[src/rtl/vga_scan_out.sv]
// vga_scan_out: 640x480@60 scan timing, renderer-latency sync delay and registered VGA pin stage.
// Optional VGA_TEST_PATTERN_EN adds test_en and an 8-bar colour test pattern.
module vga_scan_out #(
  parameter int H_ACTIVE = 640,
  parameter int H_FP     = 16,
  parameter int H_SYNC   = 96,
  parameter int H_BP     = 48,
  parameter int V_ACTIVE = 480,
  parameter int V_FP     = 10,
  parameter int V_SYNC   = 2,
  parameter int V_BP     = 33,
  parameter int SYNC_POL = 0,
  parameter int PIPE_DLY = 1
) (
  input  logic        vga_clk,
  input  logic        vga_rst_n,
  input  logic [11:0] pixel_data,
`ifdef VGA_TEST_PATTERN_EN
  input  logic        test_en,
`endif
  output logic [9:0]  x_pos,
  output logic [9:0]  y_pos,
  output logic [3:0]  vga_r,
  output logic [3:0]  vga_g,
  output logic [3:0]  vga_b,
  output logic        hs,
  output logic        vs,
  output logic        frame_start
);
  localparam logic [9:0] HA   = 10'(H_ACTIVE);
  localparam logic [9:0] HS_B = 10'(H_ACTIVE + H_FP);
  localparam logic [9:0] HS_E = 10'(H_ACTIVE + H_FP + H_SYNC - 1);
  localparam logic [9:0] HT_M = 10'(H_ACTIVE + H_FP + H_SYNC + H_BP - 1);
  localparam logic [9:0] VA   = 10'(V_ACTIVE);
  localparam logic [9:0] VS_B = 10'(V_ACTIVE + V_FP);
  localparam logic [9:0] VS_E = 10'(V_ACTIVE + V_FP + V_SYNC - 1);
  localparam logic [9:0] VT_M = 10'(V_ACTIVE + V_FP + V_SYNC + V_BP - 1);
  localparam logic       SP   = 1'(SYNC_POL);

  logic [9:0]  r_h, r_v, w_h_nxt, w_v_nxt;
  logic        w_h_act, w_v_act, w_de, w_hs, w_vs;
  logic        r_de_d [PIPE_DLY];
  logic        r_hs_d [PIPE_DLY];
  logic        r_vs_d [PIPE_DLY];
  logic [11:0] r_rgb, w_src;
  logic        r_hs, r_vs, r_fs;

  assign w_h_nxt = (r_h == HT_M) ? '0 : r_h + 10'd1;
  assign w_v_nxt = (r_h != HT_M) ? r_v : (r_v == VT_M) ? '0 : r_v + 10'd1;
  assign w_h_act = r_h < HA;
  assign w_v_act = r_v < VA;
  assign w_de    = w_h_act && w_v_act;
  assign w_hs    = (r_h >= HS_B) && (r_h <= HS_E);
  assign w_vs    = (r_v >= VS_B) && (r_v <= VS_E);
  assign x_pos   = w_h_act ? r_h : '0;
  assign y_pos   = w_v_act ? r_v : '0;

`ifdef VGA_TEST_PATTERN_EN
  localparam logic [11:0] BARS [8] = '{12'hFFF, 12'h0FF, 12'hFF0, 12'h0F0,
                                       12'hF0F, 12'h00F, 12'hF00, 12'h000};
  logic [9:0] r_x_d [PIPE_DLY];
  logic [2:0] w_bar;
  // x travels with de so the bar index lines up with the delayed blanking
  always_ff @(posedge vga_clk or negedge vga_rst_n)
    if (!vga_rst_n) begin
      for (int i = 0; i < PIPE_DLY; i++) r_x_d[i] <= '0;
    end else begin
      r_x_d[0] <= x_pos;
      for (int i = 1; i < PIPE_DLY; i++) r_x_d[i] <= r_x_d[i-1];
    end
  assign w_bar = 3'(r_x_d[PIPE_DLY-1] / 10'd80);
  assign w_src = test_en ? BARS[w_bar] : pixel_data;
`else
  assign w_src = pixel_data;
`endif

  always_ff @(posedge vga_clk or negedge vga_rst_n)
    if (!vga_rst_n) begin
      r_h   <= '0;
      r_v   <= '0;
      r_fs  <= 1'b0;
      r_rgb <= '0;
      r_hs  <= ~SP;
      r_vs  <= ~SP;
      for (int i = 0; i < PIPE_DLY; i++) begin
        r_de_d[i] <= 1'b0;
        r_hs_d[i] <= 1'b0;
        r_vs_d[i] <= 1'b0;
      end
    end else begin
      r_h       <= w_h_nxt;
      r_v       <= w_v_nxt;
      r_fs      <= (w_h_nxt == '0) && (w_v_nxt == '0);
      r_de_d[0] <= w_de;
      r_hs_d[0] <= w_hs;
      r_vs_d[0] <= w_vs;
      for (int i = 1; i < PIPE_DLY; i++) begin
        r_de_d[i] <= r_de_d[i-1];
        r_hs_d[i] <= r_hs_d[i-1];
        r_vs_d[i] <= r_vs_d[i-1];
      end
      r_rgb <= r_de_d[PIPE_DLY-1] ? w_src : '0;
      r_hs  <= r_hs_d[PIPE_DLY-1] ? SP : ~SP;
      r_vs  <= r_vs_d[PIPE_DLY-1] ? SP : ~SP;
    end

  assign vga_b       = r_rgb[11:8];
  assign vga_g       = r_rgb[7:4];
  assign vga_r       = r_rgb[3:0];
  assign hs          = r_hs;
  assign vs          = r_vs;
  assign frame_start = r_fs;
endmodule
[config.mk]
export PLATFORM = ihp-sg13g2
export DESIGN_NAME = vga_scan_out
export DESIGN_NICKNAME = d
export VERILOG_FILES = /design/src/rtl/vga_scan_out.sv
export SDC_FILE = /design/constraint.sdc
export NUM_CORES = 1
export LEC_CHECK = 0
export ABC_AREA = 1
export BUFFER_PORTS_ARGS = -buffer_cell sg13g2_buf_4
export CORE_ASPECT_RATIO = 0.8
export CORE_MARGIN = 20
export CORE_UTILIZATION = 35
export CTS_BUF_LIST = sg13g2_buf_4
export DETAILED_ROUTE_END_ITERATION = 8
export PLACE_DENSITY = 0.56
export SKIP_LAST_GASP = 1
export SYNTH_ARGS = -nofsm -noshare
export SYNTH_HDL_FRONTEND = slang
export SYNTH_SLANG_ARGS = --single-unit
[constraint.sdc]
create_clock -name vga_clk -period 2.4 [get_ports vga_clk]
set_input_delay 0.24 -clock vga_clk [delete_from_list [all_inputs] [get_ports vga_clk]]
set_output_delay 0.24 -clock vga_clk [all_outputs]
set_load 0.005 [all_outputs]
==> impl_metrics.env <==
export IMPL_fanout_violations=0
export IMPL_clk_latency_ns=0.23
export IMPL_hold_path_depth=3
export IMPL_synthesis_nets=240
export IMPL_place_area_um2=4040
export IMPL_finalSetupViolCount=0
export IMPL_rsz0062_at_grt="no"
export IMPL_wl_per_cell_um=21.1
export IMPL_gp_congestion=0.487
export IMPL_numPortBuffers=47
export IMPL_fin_cells=290
export IMPL_r2r_cells=10
export IMPL_fp_row_count=22
export IMPL_via_per_inst=5.21
export IMPL_avgSynthCellArea_um2=14.7
export IMPL_crit_path_top_delay_cell="dfrbpq_1"
export IMPL_antenna_left=0
export IMPL_initial_utilization_pct=36.7
export IMPL_cts_tree="done"
export IMPL_design_area_um2=4180
export IMPL_dieArea_um2=18900
export IMPL_pin_count=49
export IMPL_leakage_nw=323
export IMPL_grt_max_degree=9
export IMPL_routed_wl_mm=6.13
export IMPL_cp_required_ns=2.16
export IMPL_clk_pin_slew_ns=0.05
export IMPL_diodes=0
export IMPL_grt_pass1_vias=1623
export IMPL_ctsResizeCount=0
export IMPL_max_freq_mhz=616
export IMPL_syn_area_um2=3310
export IMPL_grt_pass1_wl_mm=9.72
export IMPL_worst_pin_slew_ns=0.277
export IMPL_hold_start="pixel_data[10]"
export IMPL_yosys_register_bits=38
export IMPL_criticalPathCategory="reg2out"
export IMPL_area_growth_syn_to_layout_pct=26.2
export IMPL_status="finished, final reports clean"
export IMPL_clockRootBuffer="buf_4"
export IMPL_yosysSeqAreaShare_pct=56.2
export IMPL_min_to="r_rgb[10]"
export IMPL_drtPass1Iterations=5
export IMPL_path_max_fanout=5
export IMPL_ys_warnings_count=1
export IMPL_ys_types=18
export IMPL_antenna_found_initial=0
export IMPL_fin_crit_sh_pct=67.7
export IMPL_dp_hpwl_mm=5.00
export IMPL_die_height_um=127
export IMPL_post_route_drc_count=0
export IMPL_path_cells="inv_1 -> nor3_1 -> nand3_1 -> nand2_1 -> buf_1 -> nor2_1 -> buf_4"
export IMPL_die_x_um=149
export IMPL_vias=1512
export IMPL_tapCellCount=0
export IMPL_dp_cells=279
export IMPL_worstReg2RegEnd="frame_start"
export IMPL_cts_sinks=38
export IMPL_drtIter0Drc=53
export IMPL_tns_ns=0
export IMPL_end_kind="output port"
export IMPL_fin_worst_skew_ns=0.00701
export IMPL_layout_min_cycle_time_ns=1.62
export IMPL_powerDensity_nw_per_um2=280
export IMPL_max_slew_margin_rel_pct=89.0
export IMPL_ir_drop_v=0.00248
export IMPL_cts_made_buffers=9
export IMPL_core_area_um2=9020
export IMPL_overflow=0
export IMPL_slowest_delay_ns=0.24
export IMPL_track_usage_pct=4.75
export IMPL_r2r_start="r_h[0]"
export IMPL_finalHoldViolations=0
export IMPL_nets=304
export IMPL_cap_violations=0
export IMPL_cp_data_arrival_time_ns=1.38
export IMPL_r2r_slack_ns=0.78
export IMPL_cp_start_kind="flip-flop"
export IMPL_cts_hold_buf=0
export IMPL_slew_viol_final=0
export IMPL_syn_inst=226
export IMPL_hold_class="in2reg"
export IMPL_htree_levels=3
export IMPL_postCtsSetupRepairBufs=0
export IMPL_drive_gt1_share_pct=23.4
export IMPL_clockBufferDepth=2
==> registers in the layout, summed over array words and instances, names as in the netlist <==
signal       flops
frame_start      1
hs               1
r_de_d           1
r_h             10
r_hs_d           1
r_rgb           12
r_v             10
r_vs_d           1
vs               1
==> cell usage in the layout (no fill, tap or decap) <==
master    synthesis  routed
a21oi_1           3       3
nor2_1           43      43
nor3_2            2       2
inv_2             1       1
xnor2_1           3       3
inv_1            42      44
nand3_1          17      17
nor2b_1           6       6
nor4_1            2       2
nor2_2            2       2
nand2_2           7       7
tielo             1       1
nor3_1            6       6
nand4_1           5       5
xor2_1            1       1
buf_1             2       8
buf_4             0      56
dfrbpq_1         38      38
nand2_1          45      45
==> synthesized netlist by cell type <==
master,instances,area (um2)
nor2_2,2,21.8
inv_1,42,229
nor3_1,6,54.4
nand2_2,7,76.2
nor2_1,43,312
a21oi_1,3,27.2
nand4_1,5,54.4
tielo,1,7.26
nor3_2,2,32.7
nor4_1,2,21.8
inv_2,1,7.26
nor2b_1,6,54.4
buf_1,2,14.5
nand3_1,17,154
xor2_1,1,14.5
nand2_1,45,327
dfrbpq_1,38,1860
xnor2_1,3,43.5
==> report_power, final <==
group          switching, W  total (W)  internal (W)
Clock              0.000142   0.000282      0.000140
Combinational     0.0000148  0.0000371     0.0000223
Sequential       0.00000188   0.000850      0.000849
Total              0.000158    0.00117       0.00101
==> layout make-up <==
class	count	area, um2
fillers	552	4840
flip-flops and latches	38	1860
multi-input cells	142	1190
repair buffers	55	740
inverters	43	236
clock buffers	9	131
clock inverters	2	10.9
tie cells	1	7.26
==> worst max-delay path: cells and delay by family, from the launching register on <==
family                 cells  cell delay (ns)
DFF                        1             0.24
buffers and inverters      3             0.31
and+or+nand+nor            4             0.60
==> through the flow <==
stage	hold WS, ns	setup slack (ns)	total power (W)	utilization, %
after floorplan	0.184	1.11	0.000865	-
after global placement	0.184	0.788	0.000898	44.8
after detailed placement	0.185	0.810	0.000898	44.8
after CTS	0.142	0.740	0.00118	46.3
after global routing	0.132	0.590	0.00120	46.3
final	0.157	0.776	0.00117	46.3
==> per-layer routing <==
layer / vias to the layer above / wire [um] / track usage [%]
Metal3: 15 / 3360 / 9.14
Metal1: 844 / - / -
Metal5: - / 0 / 0
Metal4: 0 / 43 / 0
Metal2: 653 / 2730 / 9.89
==> logic make-up after synthesis <==
family / after synthesis / share of synthesized area, %
other: 1 / 0.219
DFF: 38 / 56.2
buffers and inverters: 45 / 7.56
xor gates and xnor gates: 4 / 1.75
AOI/OAI and AO/OA: 3 / 0.821
and+or+nand+nor: 135 / 33.5
==> how the worst max path moves through the flow <==
stage | from | end
2_1_floorplan | r_h[0] | frame_start
3_3_place_gp | r_h[0] | frame_start
3_5_place_dp | r_h[1] | frame_start
4_1_cts | r_v[6] | y_pos[4]
5_1_grt | r_v[6] | y_pos[4]
6_report | r_v[6] | y_pos[1]
Note: power is estimated with default switching activity, not from simulation.
